This design was run with modified .lib files in place of the original ASAP7 PDK's. Gate delays, capacitances and power were changed (see the excerpt below), so these are not the results of the original ASAP7. The PDK's .lef, .gds and wire RC files are unchanged.

### src/rtl/shake_pad_feeder.sv
// SHAKE input feeder: streams 32-bit message words out as rate-block words with 0x1F/0x80 padding.
// Optional SHAKE_MSG_LEN_EN macro enables the accepted-byte counter on msg_len.
module shake_pad_feeder #(
    parameter int WIN           = 32,
    parameter int RATE128_WORDS = 42,
    parameter int RATE256_WORDS = 34
) (
    input  logic           clk,
    input  logic           rst,
    input  logic           mux256,
    input  logic [WIN-1:0] din,
    input  logic           din_valid,
    input  logic           din_last,
    input  logic [2:0]     din_bytes,
    output logic           din_ready,
    output logic [WIN-1:0] out_data,
    output logic           out_valid,
    input  logic           out_ready,
    output logic           out_bof,
    output logic           out_eob,
    output logic           out_eom,
    output logic [31:0]    msg_len,
    output logic [1:0]     state_dbg
);
    // Handshake: a word moves on any rising edge where valid && ready are both high;
    // the single output register is free when empty or being drained this cycle.
    typedef enum logic [1:0] {
        IDLE     = 2'd0,
        MSG      = 2'd1,
        PAD_DOM  = 2'd2,
        PAD_ZERO = 2'd3
    } state_t;

    state_t         state, state_n;
    logic [5:0]     word_cnt;
    logic           rate_q;
    logic           rate_eff;
    logic [5:0]     last_idx;
    logic           at_end;
    logic           free;
    logic           accept;
    logic           load;
    logic           ld_eom;
    logic [2:0]     nb;
    logic [WIN-1:0] pad_word;
    logic [WIN-1:0] ld_data;

    // The first word of a message uses mux256 directly since it is latched on that same edge.
    assign rate_eff  = (state == IDLE) ? mux256 : rate_q;
    assign last_idx  = rate_eff ? 6'(RATE256_WORDS - 1) : 6'(RATE128_WORDS - 1);
    assign at_end    = (word_cnt == last_idx);
    assign free      = !out_valid || out_ready;
    assign din_ready = free && ((state == IDLE) || (state == MSG));
    assign accept    = din_valid && din_ready;
    assign nb        = (din_bytes > 3'd4) ? 3'd4 : din_bytes;
    assign state_dbg = state;

    always_comb begin
        pad_word = '0;
        for (int k = 0; k < 4; k++) begin
            if (3'(k) < nb)       pad_word[8*k +: 8] = din[8*k +: 8];
            else if (3'(k) == nb) pad_word[8*k +: 8] = 8'h1F;
        end
    end

    always_comb begin
        state_n = state;
        load    = 1'b0;
        ld_data = '0;
        ld_eom  = 1'b0;
        case (state)
            IDLE, MSG: begin
                if (accept) begin
                    load    = 1'b1;
                    ld_data = din;
                    state_n = MSG;
                    if (din_last) begin
                        if (nb == 3'd4) begin
                            state_n = PAD_DOM;
                        end else begin
                            ld_data = pad_word;
                            if (at_end) begin
                                ld_data[WIN-1] = 1'b1;
                                ld_eom         = 1'b1;
                                state_n        = IDLE;
                            end else begin
                                state_n = PAD_ZERO;
                            end
                        end
                    end
                end
            end
            PAD_DOM: begin
                if (free) begin
                    load    = 1'b1;
                    ld_data = WIN'(32'h0000_001F);
                    if (at_end) begin
                        ld_data[WIN-1] = 1'b1;
                        ld_eom         = 1'b1;
                        state_n        = IDLE;
                    end else begin
                        state_n = PAD_ZERO;
                    end
                end
            end
            PAD_ZERO: begin
                if (free) begin
                    load = 1'b1;
                    if (at_end) begin
                        ld_data[WIN-1] = 1'b1;
                        ld_eom         = 1'b1;
                        state_n        = IDLE;
                    end
                end
            end
            default: state_n = IDLE;
        endcase
    end

    always_ff @(posedge clk) begin
        if (rst) begin
            state     <= IDLE;
            word_cnt  <= '0;
            rate_q    <= 1'b0;
            out_valid <= 1'b0;
            out_data  <= '0;
            out_bof   <= 1'b0;
            out_eob   <= 1'b0;
            out_eom   <= 1'b0;
        end else begin
            state <= state_n;
            if (accept && (state == IDLE)) rate_q <= mux256;
            if (load) begin
                out_valid <= 1'b1;
                out_data  <= ld_data;
                out_bof   <= (word_cnt == 6'd0);
                out_eob   <= at_end;
                out_eom   <= ld_eom;
                word_cnt  <= at_end ? 6'd0 : word_cnt + 6'd1;
            end else if (out_ready) begin
                out_valid <= 1'b0;
            end
        end
    end

`ifdef SHAKE_MSG_LEN_EN
    logic [31:0] len_q;
    logic [31:0] add_bytes;

    assign add_bytes = din_last ? {29'd0, nb} : 32'd4;
    assign msg_len   = len_q;

    always_ff @(posedge clk) begin
        if (rst)         len_q <= '0;
        else if (accept) len_q <= (state == IDLE) ? add_bytes : len_q + add_bytes;
    end
`else
    assign msg_len = '0;
`endif

endmodule

### config.mk
export PLATFORM = asap7
export DESIGN_NAME = shake_pad_feeder
export DESIGN_NICKNAME = d
export VERILOG_FILES = /design/src/rtl/shake_pad_feeder.sv
export SDC_FILE = /design/constraint.sdc
export NUM_CORES = 1
export LEC_CHECK = 0
export BUFFER_PORTS_ARGS = -buffer_cell BUFx2_ASAP7_75t_R
export CELL_PAD_IN_SITES_DETAIL_PLACEMENT = 0
export CELL_PAD_IN_SITES_GLOBAL_PLACEMENT = 2
export CORE_MARGIN = 1
export CORE_UTILIZATION = 29
export CORNER = TC
export DETAILED_ROUTE_END_ITERATION = 12
export GPL_TIMING_DRIVEN = 0
export PLACE_DENSITY_LB_ADDON = 0.05
export SETUP_SLACK_MARGIN = 20.0
export SYNTH_ARGS = -nofsm -noshare
export SYNTH_HDL_FRONTEND = slang
export SYNTH_SLANG_ARGS = --single-unit
export TC_NLDM_LIB_FILES = /design/modified/asap7sc7p5t_AO_RVT_TT_nldm_211120.lib /design/modified/asap7sc7p5t_INVBUF_RVT_TT_nldm_220122.lib /design/modified/asap7sc7p5t_OA_RVT_TT_nldm_211120.lib /design/modified/asap7sc7p5t_SIMPLE_RVT_TT_nldm_211120.lib /design/modified/asap7sc7p5t_SEQ_RVT_TT_nldm_220123.lib
### constraint.sdc
# times in ps, capacitances in fF
create_clock -name clk -period 260 [get_ports clk]
set_input_delay 26 -clock clk [delete_from_list [all_inputs] [get_ports clk]]
set_output_delay 26 -clock clk [all_outputs]
set_load 1 [all_outputs]
### asap7_excerpts/config.mk
# Some lines of asap7/config.mk
# The design's config.mk overrides what is set with ?=.
export DONT_USE_CELLS          = *x1p*_ASAP7* *xp*_ASAP7*
export DONT_USE_CELLS          += SDF* ICG*
export IO_PLACER_H             ?= M4
export IO_PLACER_V             ?= M5
export PLACE_DENSITY ?= 0.60
export MIN_ROUTING_LAYER       ?= M2
export MIN_CLK_ROUTING_LAYER   ?= M4
export MAX_ROUTING_LAYER       ?= M7
### asap7_excerpts/tech.lef
# Some lines of asap7/lef/asap7_tech_1x_201209.lef
LAYER M1
  TYPE ROUTING ;
  DIRECTION VERTICAL ;
  PITCH 0.036 ;
  WIDTH 0.018 ;
END M1
LAYER M2
  TYPE ROUTING ;
  DIRECTION HORIZONTAL ;
  WIDTH 0.018 ;
  PITCH 0.045 0.036 ;
END M2
LAYER M3
  TYPE ROUTING ;
  DIRECTION VERTICAL ;
  PITCH 0.036 ;
  WIDTH 0.018 ;
END M3
LAYER M4
  TYPE ROUTING ;
  DIRECTION HORIZONTAL ;
  PITCH 0.048 ;
  WIDTH 0.024 ;
END M4
LAYER M5
  TYPE ROUTING ;
  DIRECTION VERTICAL ;
  PITCH 0.048 ;
  WIDTH 0.024 ;
END M5
LAYER M6
  TYPE ROUTING ;
  DIRECTION HORIZONTAL ;
  PITCH 0.064 ;
  WIDTH 0.032 ;
END M6
LAYER M7
  TYPE ROUTING ;
  DIRECTION VERTICAL ;
  PITCH 0.064 ;
  WIDTH 0.032 ;
  TYPE ROUTING ;
  DIRECTION VERTICAL ;
END M7
# Some lines of asap7/lef/asap7sc7p5t_28_R_1x_220121a.lef
SITE asap7sc7p5t
  CLASS CORE ;
  SIZE 0.054 BY 0.270 ;
END asap7sc7p5t
### asap7_excerpts/setRC.tcl
# Some lines of asap7/setRC.tcl
# Resistance in kohm and capacitance in fF, per um of wire. Final timing uses extracted values instead.
set_layer_rc -layer M2 -resistance 4.62311E-02 -capacitance 1.84542E-01
set_layer_rc -layer M3 -resistance 3.63251E-02 -capacitance 1.53955E-01
set_layer_rc -layer M4 -resistance 2.03083E-02 -capacitance 1.89434E-01
set_layer_rc -layer M5 -resistance 1.93005E-02 -capacitance 1.71593E-01
set_layer_rc -layer M6 -resistance 1.18619E-02 -capacitance 1.76146E-01
set_layer_rc -layer M7 -resistance 1.25311E-02 -capacitance 1.47030E-01
set_wire_rc -signal -resistance 3.23151E-02 -capacitance 1.73323E-01
set_wire_rc -clock -resistance 5.13971E-02 -capacitance 1.44549E-01
### asap7_excerpts/modified/cells.lib
/* modified .lib (not the original values) */
/* An excerpt, not the whole library; the values are the modified ones that the flow read. Cells:
   for some kinds of gate, the type with the most instances after synthesis. It also covers part of
   the worst setup path after synthesis. Some of that path's arcs have their delay table, with only
   the index points near the path's slews and loads. Of an arc's conditions, only those that set its
   delay on the path are kept. The other tables are samples, cut to their first index points. Units
   and nominal conditions, the same in each file, are given once. Other cells, attributes and tables
   are omitted. */
/* /design/modified/asap7sc7p5t_AO_RVT_TT_nldm_211120.lib (modified) */
library (asap7sc7p5t_AO_RVT_TT_nldm_211120) {
  delay_model : table_lookup;
  capacitive_load_unit (1,ff);
  leakage_power_unit : "1pW";
  time_unit : "1ps";
  voltage_unit : "1V";
  nom_voltage : 0.7;
  lu_table_template (delay_template_7x7_x1) {
    variable_1 : input_net_transition;
    variable_2 : total_output_net_capacitance;
  }
  cell (AO21x1_ASAP7_75t_R) {
    area : 0.08748;
    leakage_power () {
      value : 72.7998;
    }
    pin (Y) {
      direction : output;
      function : "(A1 * A2) + (B)";
      timing () {
        related_pin : "A1";
        timing_sense : positive_unate;
        timing_type : combinational;
        cell_rise (delay_template_7x7_x1) {
          index_1 ("5, 10, 20");
          index_2 ("0.72, 1.44");
          values ( \
            "15.4822, 18.521", \
            "16.511, 19.5483", \
            "18.4006, 21.4412" \
          );
        }
      }
    }
    pin (A1) {
      direction : input;
      capacitance : 0.522663;
      rise_capacitance : 0.522663;
      fall_capacitance : 0.51463;
    }
    pin (A2) {
      direction : input;
      capacitance : 0.535819;
      rise_capacitance : 0.535819;
      fall_capacitance : 0.535433;
    }
    pin (B) {
      direction : input;
      capacitance : 0.536493;
      rise_capacitance : 0.530639;
      fall_capacitance : 0.536493;
    }
  }
}
/* /design/modified/asap7sc7p5t_INVBUF_RVT_TT_nldm_220122.lib (modified) */
library (asap7sc7p5t_INVBUF_RVT_TT_nldm_211120) {
  lu_table_template (delay_template_7x7_x1) {
    variable_1 : input_net_transition;
    variable_2 : total_output_net_capacitance;
  }
  power_lut_template (power_template_7x7_x1) {
    variable_1 : input_transition_time;
    variable_2 : total_output_net_capacitance;
  }
  cell (BUFx2_ASAP7_75t_R) {
    area : 0.0729;
    leakage_power () {
      value : 100.955;
    }
    pin (Y) {
      direction : output;
      function : "A";
      timing () {
        related_pin : "A";
        timing_sense : positive_unate;
        timing_type : combinational;
        cell_fall (delay_template_7x7_x1) {
          index_1 ("5, 10");
          index_2 ("2.88, 5.76, 11.52");
          values ( \
            "17.4293, 21.6922, 29.5315", \
            "18.812, 23.0754, 30.9151" \
          );
        }
      }
      internal_power () {
        related_pin : "A";
        rise_power (power_template_7x7_x1) {
          index_1 ("5, 10");
          index_2 ("1.44, 2.88");
          values ( \
            "0.132083, 0.138399", \
            "0.129312, 0.135104" \
          );
        }
      }
    }
    pin (A) {
      direction : input;
      capacitance : 0.657163;
      rise_capacitance : 0.657163;
      fall_capacitance : 0.657103;
    }
  }
  cell (INVx1_ASAP7_75t_R) {
    area : 0.04374;
    leakage_power () {
      value : 24.0446;
    }
    pin (Y) {
      direction : output;
      function : "!A";
      timing () {
        related_pin : "A";
        timing_sense : negative_unate;
        timing_type : combinational;
        cell_rise (delay_template_7x7_x1) {
          index_1 ("5, 10, 20");
          index_2 ("0.72, 1.44");
          values ( \
            "4.3515, 6.19999", \
            "5.4806, 7.31802", \
            "7.30372, 9.61922" \
          );
        }
      }
    }
    pin (A) {
      direction : input;
      capacitance : 0.793508;
      rise_capacitance : 0.793508;
      fall_capacitance : 0.793148;
    }
  }
}
/* /design/modified/asap7sc7p5t_OA_RVT_TT_nldm_211120.lib (modified) */
library (asap7sc7p5t_OA_RVT_TT_nldm_211120) {
  lu_table_template (delay_template_7x7_x1) {
    variable_1 : input_net_transition;
    variable_2 : total_output_net_capacitance;
  }
  power_lut_template (power_template_7x7_x1) {
    variable_1 : input_transition_time;
    variable_2 : total_output_net_capacitance;
  }
  cell (OA21x2_ASAP7_75t_R) {
    area : 0.10206;
    leakage_power () {
      value : 76.4635;
    }
    pin (Y) {
      direction : output;
      function : "(A1 * B) + (A2 * B)";
      timing () {
        related_pin : "B";
        timing_sense : positive_unate;
        timing_type : combinational;
        when : "(A1 * !A2)";
        cell_rise (delay_template_7x7_x1) {
          index_1 ("10, 20");
          index_2 ("1.44, 2.88, 5.76");
          values ( \
            "22.7142, 26.3534, 32.6825", \
            "24.9801, 28.6135, 34.9311" \
          );
        }
      }
      internal_power () {
        related_pin : "B";
        when : "(!A1 * A2)";
        rise_power (power_template_7x7_x1) {
          index_1 ("5, 10, 20");
          index_2 ("1.44, 2.88, 5.76");
          values ( \
            "0.142455, 0.149339, 0.156323", \
            "0.139418, 0.146094, 0.153257", \
            "0.135986, 0.139076, 0.146856" \
          );
        }
      }
    }
    pin (A1) {
      direction : input;
      capacitance : 0.504762;
      rise_capacitance : 0.497902;
      fall_capacitance : 0.504762;
    }
    pin (A2) {
      direction : input;
      capacitance : 0.532251;
      rise_capacitance : 0.531371;
      fall_capacitance : 0.532251;
    }
    pin (B) {
      direction : input;
      capacitance : 0.521115;
      rise_capacitance : 0.521115;
      fall_capacitance : 0.514251;
    }
  }
}
/* /design/modified/asap7sc7p5t_SIMPLE_RVT_TT_nldm_211120.lib (modified) */
library (asap7sc7p5t_SIMPLE_RVT_TT_nldm_211120) {
  lu_table_template (delay_template_7x7_x1) {
    variable_1 : input_net_transition;
    variable_2 : total_output_net_capacitance;
  }
  cell (AND2x2_ASAP7_75t_R) {
    area : 0.08748;
    leakage_power () {
      value : 119.829;
    }
    pin (Y) {
      direction : output;
      function : "(A * B)";
      timing () {
        related_pin : "A";
        timing_sense : positive_unate;
        timing_type : combinational;
        cell_rise (delay_template_7x7_x1) {
          index_1 ("5, 10, 20");
          index_2 ("1.44, 2.88");
          values ( \
            "13.3427, 15.8031", \
            "14.1744, 16.6274", \
            "15.7595, 18.2083" \
          );
        }
      }
    }
    pin (A) {
      direction : input;
      capacitance : 0.492993;
      rise_capacitance : 0.492993;
      fall_capacitance : 0.479505;
    }
    pin (B) {
      direction : input;
      capacitance : 0.536848;
      rise_capacitance : 0.536546;
      fall_capacitance : 0.536848;
    }
  }
  cell (NAND2x1_ASAP7_75t_R) {
    area : 0.08748;
    leakage_power () {
      value : 53.8289;
    }
    pin (Y) {
      direction : output;
      function : "(!A) + (!B)";
    }
    pin (A) {
      direction : input;
      capacitance : 1.30704;
      rise_capacitance : 1.30704;
      fall_capacitance : 1.25924;
    }
    pin (B) {
      direction : input;
      capacitance : 1.30724;
      rise_capacitance : 1.30527;
      fall_capacitance : 1.30724;
    }
  }
  cell (NAND2x2_ASAP7_75t_R) {
    area : 0.1458;
    pin (Y) {
      direction : output;
      function : "(!A) + (!B)";
      timing () {
        related_pin : "B";
        timing_sense : negative_unate;
        timing_type : combinational;
        cell_fall (delay_template_7x7_x1) {
          index_1 ("5, 10");
          index_2 ("5.76, 11.52, 23.04");
          values ( \
            "13.9079, 22.7655, 40.4944", \
            "15.7098, 24.5676, 42.2529" \
          );
        }
      }
    }
    pin (A) {
      direction : input;
      capacitance : 2.53711;
      rise_capacitance : 2.53711;
      fall_capacitance : 2.43875;
    }
    pin (B) {
      direction : input;
      capacitance : 2.69217;
      rise_capacitance : 2.69034;
      fall_capacitance : 2.69217;
    }
  }
  cell (NOR2x1_ASAP7_75t_R) {
    area : 0.08748;
    leakage_power () {
      value : 50.8789;
    }
    pin (Y) {
      direction : output;
      function : "(!A * !B)";
      timing () {
        related_pin : "A";
        timing_sense : negative_unate;
        timing_type : combinational;
        cell_rise (delay_template_7x7_x1) {
          index_1 ("5, 10");
          index_2 ("0.72, 1.44, 2.88");
          values ( \
            "10.2557, 13.356, 19.4637", \
            "11.9173, 15.042, 21.1814" \
          );
        }
      }
    }
    pin (A) {
      direction : input;
      capacitance : 1.2517;
      rise_capacitance : 1.20468;
      fall_capacitance : 1.2517;
    }
    pin (B) {
      direction : input;
      capacitance : 1.27147;
      rise_capacitance : 1.27147;
      fall_capacitance : 1.26839;
    }
  }
  cell (OR3x1_ASAP7_75t_R) {
    area : 0.08748;
    leakage_power () {
      value : 71.1263;
    }
    pin (Y) {
      direction : output;
      function : "(A) + (B) + (C)";
    }
    pin (A) {
      direction : input;
      capacitance : 0.656575;
      rise_capacitance : 0.656575;
      fall_capacitance : 0.654247;
    }
    pin (B) {
      direction : input;
      capacitance : 0.613899;
      rise_capacitance : 0.601335;
      fall_capacitance : 0.613899;
    }
    pin (C) {
      direction : input;
      capacitance : 0.614216;
      rise_capacitance : 0.60048;
      fall_capacitance : 0.614216;
    }
  }
  cell (OR4x2_ASAP7_75t_R) {
    area : 0.11664;
    pin (Y) {
      direction : output;
      function : "(A) + (B) + (C) + (D)";
      timing () {
        related_pin : "C";
        timing_sense : positive_unate;
        timing_type : combinational;
        cell_fall (delay_template_7x7_x1) {
          index_1 ("10, 20, 40");
          index_2 ("1.44, 2.88, 5.76");
          values ( \
            "27.0492, 29.8307, 34.1942", \
            "28.2297, 31.0031, 35.3817", \
            "30.4993, 33.2754, 37.6435" \
          );
        }
      }
    }
    pin (A) {
      direction : input;
      capacitance : 0.65962;
      rise_capacitance : 0.65962;
      fall_capacitance : 0.658493;
    }
    pin (B) {
      direction : input;
      capacitance : 0.61225;
      rise_capacitance : 0.599242;
      fall_capacitance : 0.61225;
    }
    pin (C) {
      direction : input;
      capacitance : 0.60864;
      rise_capacitance : 0.596009;
      fall_capacitance : 0.60864;
    }
    pin (D) {
      direction : input;
      capacitance : 0.627969;
      rise_capacitance : 0.614313;
      fall_capacitance : 0.627969;
    }
  }
  cell (TIELOx1_ASAP7_75t_R) {
    area : 0.04374;
    leakage_power () {
      value : 0.778127;
    }
    pin (L) {
      direction : output;
      function : "0";
    }
  }
  cell (XOR2x2_ASAP7_75t_R) {
    area : 0.16038;
    leakage_power () {
      value : 169.899;
    }
    pin (Y) {
      direction : output;
      function : "(A * !B) + (!A * B)";
      timing () {
        related_pin : "A";
        timing_sense : positive_unate;
        timing_type : combinational;
        when : "!B";
        cell_rise (delay_template_7x7_x1) {
          index_1 ("5, 10, 20");
          index_2 ("1.44, 2.88");
          values ( \
            "16.5741, 19.385", \
            "17.442, 20.251", \
            "19.0514, 21.8472" \
          );
        }
      }
    }
    pin (A) {
      direction : input;
      capacitance : 1.16025;
      rise_capacitance : 1.05733;
      fall_capacitance : 1.16025;
    }
    pin (B) {
      direction : input;
      capacitance : 1.22476;
      rise_capacitance : 1.22476;
      fall_capacitance : 1.21506;
    }
  }
}
/* /design/modified/asap7sc7p5t_SEQ_RVT_TT_nldm_220123.lib (modified) */
library (asap7sc7p5t_SEQ_RVT_TT_nldm_220123) {
  lu_table_template (delay_template_7x7) {
    variable_1 : input_net_transition;
    variable_2 : total_output_net_capacitance;
  }
  power_lut_template (passive_power_template_7x1) {
    variable_1 : input_transition_time;
  }
  cell (DFFHQNx1_ASAP7_75t_R) {
    area : 0.2916;
    leakage_power () {
      value : 87.3001;
    }
    pin (QN) {
      direction : output;
      function : "IQN";
      timing () {
        related_pin : "CLK";
        timing_sense : non_unate;
        timing_type : rising_edge;
        cell_rise (delay_template_7x7) {
          index_1 ("5, 10, 20");
          index_2 ("1.44, 2.88, 5.76");
          values ( \
            "33.643, 38.8017, 47.4516", \
            "34.7683, 39.9281, 48.5768", \
            "36.8871, 42.0463, 50.6958" \
          );
        }
      }
    }
    pin (CLK) {
      direction : input;
      capacitance : 0.455747;
      rise_capacitance : 0.455488;
      fall_capacitance : 0.455747;
      internal_power () {
        when : "(!D * !QN)";
        fall_power (passive_power_template_7x1) {
          index_1 ("5, 10, 20");
          values ( \
            "0.476285, 0.473436, 0.46854" \
          );
        }
      }
    }
    pin (D) {
      direction : input;
      capacitance : 0.536469;
      rise_capacitance : 0.536469;
      fall_capacitance : 0.533478;
    }
    ff (IQN,IQNN) {
      clocked_on : "CLK";
      next_state : "!D";
    }
  }
}
The following results are with the modified .lib, not the original.
Yosys cells after proc, flatten, opt, wreduce, memory -nomap -nowiden
Cells that the tools add are included.
- register bits after elaboration: 45
- bits in latches: 0
- memory bits (writable): 0
- memory bits (read-only): 0
- bits of input ports: 41
- output and inout bits: 71
- memories kept: 0
- add/sub/neg operators: 1
- multipliers: 0
- divide/modulo/power cells: 0
- order comparisons: 5
- eq/ne operators: 12
- shift-type cells: 0
- mux-type cells: 38
- bitwise operators: 0
- reduce and logical (&&, ||, !) cells: 13
- operators with widths (operator ; number):
    $mux 32 ; 4
    $pmux 31 s2 ; 1
    $mux 8 ; 4
    $mux 5 ; 4
    $mux 2 ; 7
    $mux 1 ; 11
    $ne 2x2->1 const B ; 4
    $add 6x1->6 const B ; 1
    $eq 2x3->1 const A ; 2
    $eq 6x6->1 ; 1
    $logic_not 6->1 ; 1
    $lt 1x3->1 const A ; 2
    $lt 2x3->1 const A ; 2
    $mux 6 ; 1
    $pmux 2 s3 ; 1
    $eq 2x2->1 const B ; 2
    $mux 4 ; 1
    $pmux 1 s2 ; 2
    $reduce_and 4->1 ; 1
    $reduce_or 2->1 ; 2
    $eq 1x3->1 const A ; 1
    $eq 3x3->1 const B ; 1
    $gt 3x3->1 const B ; 1
    $logic_and 1x1->1 ; 3
    8 further kinds ; 9

Logic depth before layout (Yosys ltp)
- word-level depth: 10
- depth in mapped cells: 8

Worst setup path before layout
No wires, ideal clock.
- path kind: register to register
- from: register state[1], in the netlist state_dbg[1]
- to: register out_data[24]
- data arrival time: 188.6 ps
- setup slack: 60.2 ps
- stages on the path, launching flop included: 9
- path buffers: 3
- period minus slack after synthesis: 199.8 ps
- cells stage by stage: DFFHQNx1 > BUFx6f > OA21x2 > BUFx6f > NAND2x2 > OR4x2 > BUFx2 > OAI21x1 > OA21x2
- longest elaborated chain between the ends: 6
- elaborated cells between the ends (all ways): 13
- ends and longest elaborated chain (element ; line ; text):
    start, declared ; 34 ; state_t state, state_n;
    start signal, assigned ; 131 ; state <= state_n;
    $eq 2x1->1 or $logic_not 2->1 (tied branches) ; 53 ; assign din_ready = free && ((state == IDLE) || (state == MSG));
    $logic_or 1x1->1 (*) ; 53 ;
    $logic_and 1x1->1 (*) ; 53 ;
    via din_ready ; 15 ; output logic din_ready,
    $logic_and 1x1->1 (*) ; 54 ; assign accept = din_valid && din_ready;
    $mux 32 or $mux 1 (tied branches) ; 73 ; if (accept) begin
    $pmux 31 s2 or $pmux 1 s2 (tied branches) ; 71 ; case (state)
    end signal, assigned ; 135 ; out_data <= ld_data;
    end, declared ; 16 ; output logic [WIN-1:0] out_data,
Mark *: on every way through the listed nets, which the timed path passes. The rest lies on a longest branch.
A chain may end at the register's enable or synchronous reset.

Final worst setup path
- from: register state[1], in the netlist state_dbg[1]
- to: register out_data[22]
- longest elaborated chain between the ends: 6
- elaborated cells between the ends (all ways): 13
- ends and longest elaborated chain (element ; line):
    $eq 2x1->1 or $logic_not 2->1 (tied branches) ; 53, 71
    $logic_or 1x1->1 ; 53
    $logic_and 1x1->1 ; 53
    $logic_and 1x1->1 ; 54
    $mux 32 or $mux 1 (tied branches) ; 73
    $pmux 31 s2 or $pmux 1 s2 (tied branches) ; 71
Parallel ways exist; a longest one is shown, timed or not.

Cells and area after synthesis, for the excerpt's cell types
- instances and area (library cell ; number ; area (sq um)):
    INVx1 ; 54 ; 2.362
    DFFHQNx1 ; 45 ; 13.122
    BUFx2 ; 44 ; 3.208
    OA21x2 ; 27 ; 2.756
    AND2x2 ; 24 ; 2.100
    AO21x1 ; 11 ; 0.962
    NOR2x1 ; 9 ; 0.787
    NAND2x1 ; 7 ; 0.612
    OR3x1 ; 5 ; 0.437
    XOR2x2 ; 2 ; 0.321
    NAND2x2 ; 1 ; 0.146
    OR4x2 ; 1 ; 0.117
    TIELOx1 ; 1 ; 0.044
    types not in the excerpt (18) ; 66 ; 7.640
    total ; 297 ; 34.613

Cell delays on the worst setup path before layout
No wires, ideal clock.
- path kind: register to register
- clock arrival at the launching flip-flop: 0.0 ps
- arcs (library cell ; arc ; transitions ; slew at the input (ps) ; output load (fF) ; arc delay (ps)):
    DFFHQNx1 ; CLK to QN ; rise to rise ; 0.0 ; 1.48 ; 32.7
    BUFx6f ; A to Y ; rise to rise ; 16.3 ; 7.86 ; 18.2
    OA21x2 ; B to Y ; rise to rise ; 12.9 ; 1.48 ; 23.5
    BUFx6f ; A to Y ; rise to rise ; 12.5 ; 5.13 ; 15.5
    NAND2x2 ; B to Y ; rise to fall ; 9.6 ; 7.63 ; 18.4
    OR4x2 ; C to Y ; fall to fall ; 28.9 ; 0.66 ; 27.7
    BUFx2 ; A to Y ; fall to fall ; 8.4 ; 5.69 ; 22.5
    OAI21x1 ; B to Y ; fall to rise ; 18.9 ; 0.53 ; 9.1
    OA21x2 ; A2 to Y ; rise to rise ; 14.8 ; 0.54 ; 20.9
- data arrival time: 188.6 ps
- data required time: 248.8 ps
- setup slack: 60.2 ps

The following results are with the modified .lib, not the original.
==> summary.md <==
| Metric | Value |
|---|---|
| Root buffer cell | BUFx4 |
| P_sw | 0.0001322 W |
| Post-CTS sizing | 0 |
| Fillcell total | 659 |
| Crit path max fanout | 10 |
| Synth area leaders | DFFHQNx1 38%, BUFx2 9.3%, OA21x2 8.0% |
| Critical Path RT | 303 ps |
| DP HPWL | 655.6 µm |
| Final hold violations | 0 |
| P&R area growth vs syn | 28.90% |
| Setup crit end kind | register |
| Final max-slew violation count | 0 |
| Min-Delay Path Class | input port to register |
| Vias in the first global route | 2732 |
| WL final | 812 µm |
| Leakage dissipation | 23.83 nW |
| Buf/Inv on CP | 3 |
| Clock buffer depth | 2 |
| Setup ws final | 44.75 ps |
| Tmin final | 215.2 ps |
| H-tree Lvls | 2 |
| CTS tree | built |
| Port bufs | 78 |
| Cell Pwr Density | 9013 mW/mm² |
| Post-layout util | 38.06% |
| Post-synthesis sequential area ratio | 37.91% |
| Most common cell after layout, fill and taps aside | BUFx2 |
| Site Rows | 40 |
| Yosys reg bits | 45 |
| Final setup viols | 0 |
| Crit path kind | register to register |
| Slew headroom | 73.78% |
| Area after DPL | 43.99 µm² |
| DRT antenna net count | 0 |
| Worst Path Arrival | 259 ps |
| Nets | 454 |
| DR iter-0 viols | 44 |
| Area leader, netlist | DFFHQNx1 |
| Switching Share | 32.88% |
| CP most frequent cell | BUFx6f |
| RSZ-0062 raised after global routing | no |
| Fmax | 4.646 GHz |
| Flop pwr share | 48.2% |
| CTS buffer count | 5 |
| Largest net degree at the start of global routing | 13 |
| Core Box Area | 117.2 µm² |
| Tot GR Track Use | 5.944% |
| Routed length on M2 | 335 µm |
| Residual DRC | 0 |
| First drt pass iteration count | 3 |
| Setup bufs post-CTS | 0 |
| Synth Cell Area | 34.61 µm² |
| Detail Route M3 WL | 343 µm |
| Logic pwr share | 28.4% |
| Crit-path cells | BUFx6f, OA21x2, BUFx6f, NAND2x2, NOR2x2, BUFx6f, AO32x1, AND2x2 |
| Worst vdd ir | 0.003104 V |
| Critical path depth | 8 |
| M4 Wirelength | 81 µm |
| Final TNS setup | 0 ps |
| Die area | 167.0 µm² |
| Clk Latency, worst-skew pair | 46 ps |
| First-pass GRT wire length | 1.262 mm |
| Least-Margin Pin Slew | 83.89 ps |
| MaxCap Viol Count | 0 |
| Worst path max stage delay | 36 ps |
| Commonest cells after routing, fill and taps aside | 123 x BUFx2, 55 x INVx1, 45 x DFFHQNx1 |
| Crit path max-delay cell type | DFFHQNx1 |
| Status | complete, no violations |
| Routed len/inst | 1.647 µm |
| Clock skew | 2.721 ps |
| Total vias in the final route | 2654 |
| Yosys top cell area share | 37.91% |
| Io pins | 112 |
| Layout cell share with drive strength beyond 1 | 48.43% |
| CP top delay family | simple AND/OR/NAND/NOR gates |
| Via/cell ratio | 5.383 |
| Hold-fix buffers at CTS | 0 |
| R2r worst-path depth | 8 |
| Count of cell types in the netlist | 31 |
| Synth Warn # | 1 |
| Setup WS pre-CTS | 47.00 ps |
| Final Cell Area | 44.61 µm² |
| Placer congestion estimate | 0.5357 |
| Clock power share | 23.3% |
| Clock-pin slew on the worst setup and hold paths | 20 ps |
| Synth Instances | 297 |
| Total grt overflow | 0 |
| Avg Cell Area, Syn | 0.1165 µm² |
| Int Power | 0.0002699 W |
| Antenna cells | 0 |
| Die width | 12.92 µm |
| Vert. Die Dim | 12.92 µm |
| Hold path cells | 3 |
| Initial Utilization | 29.53% |
| Clock sinks | 45 |
| Crit share post-route | 82.79% |
| Startpoint types | register |
-- registers in the layout, indices dropped and copies added (netlist names) --
signal and cells:
out_data 32, word_cnt 6, state_dbg 2, rate_q 1, out_eom 1, out_valid 1
out_eob 1, out_bof 1
-- power by group through the flow --
stage	registers [W]	clock network, W	logic (W)
2_1_floorplan	0.000200	0	0.0000843
3_3_place_gp	0.000201	0	0.000115
3_5_place_dp	0.000201	0	0.000115
4_1_cts	0.000194	0.0000974	0.000116
5_1_grt	0.000194	0.000104	0.000122
6_report	0.000194	0.0000938	0.000114
-- routing by layer --
| layer | track usage [%] | vias up | share of wire (%) |
|---|---|---|---|
| M1 | - | 1125 | - |
| M2 | 13.35 | 1313 | 41 |
| M3 | 10.77 | 153 | 42 |
| M4 | 2.934 | 63 | 10 |
| M5 | 2.311 | 0 | 6.4 |
| M6 | 0 | 0 | 0 |
| M7 | 0 | - | 0 |
-- area by class of cell --
type                    instances  area, µm²  share of cell area (%)
well taps                      80      2.333                   5.229
multi-input cells             149      15.35                   34.41
plain buffers                  48      3.732                   8.366
clock buffers                   6     0.5832                   1.307
tie cells                      32      1.400                   3.137
clock inverters                 1    0.04374                 0.09804
repair buffers                 78      5.686                   12.75
flip-flops and latches         45      13.12                   29.41
inverters                      54      2.362                   5.294
-- cell usage after synthesis --
master	count
OA211x2	7
AND3x1	17
TIELOx1	1
AO21x1	11
NAND2x2	1
OAI21x1	9
AOI22x1	4
AND4x2	1
BUFx2	44
AO221x1	1
XNOR2x2	1
OR4x2	1
OA21x2	27
AND2x2	24
OR3x1	5
OA31x2	1
XOR2x2	2
AOI21x1	6
NOR2x1	9
AOI221x1	1
OR5x1	1
BUFx3	1
INVx1	54
NAND3x1	1
AO32x1	8
OR2x2	2
NOR2x2	1
BUFx6f	3
DFFHQNx1	45
OR4x1	1
NAND2x1	7
-- path summary, 6_finish.rpt --
kind	startpoint	endpoint	slack [ps]
max	state_dbg[1]	out_data[22]	45
min	din[31]	out_data[31]	2
max reg2reg	state_dbg[1]	out_data[22]	45
min reg2reg	out_data[31]	out_data[31]	48
-- cells by family (layout without fill, tap and decap cells) --
| family | count (synthesis) | after routing | share of synthesized area (%) |
|---|---|---|---|
| and+or+nand+nor | 71 | 71 | 18.79 |
| AOI/OAI and AO/OA | 75 | 75 | 24.18 |
| xor gates and xnor gates | 3 | 3 | 1.390 |
| other | 1 | 32 | 0.1264 |
| buffers and inverters | 102 | 187 | 17.61 |
| DFF | 45 | 45 | 37.91 |
-- metrics by stage --
step | power (W) | instances | hold slack, ps
finish | 0.0004021 | 493 | 1.625
global route | 0.0004208 | 493 | 0.1249
CTS | 0.0004071 | 493 | 0.5899
detailed placement | 0.0003160 | 486 | 47.43
global placement | 0.0003160 | 486 | 46.74
floorplan | 0.0002840 | 328 | 31.54
-- worst min-delay path, cell delays in order --
cell and delay (ps):
BUFx2 13, AOI22x1 9, AOI21x1 8
Power figures use the tool's default switching activity.
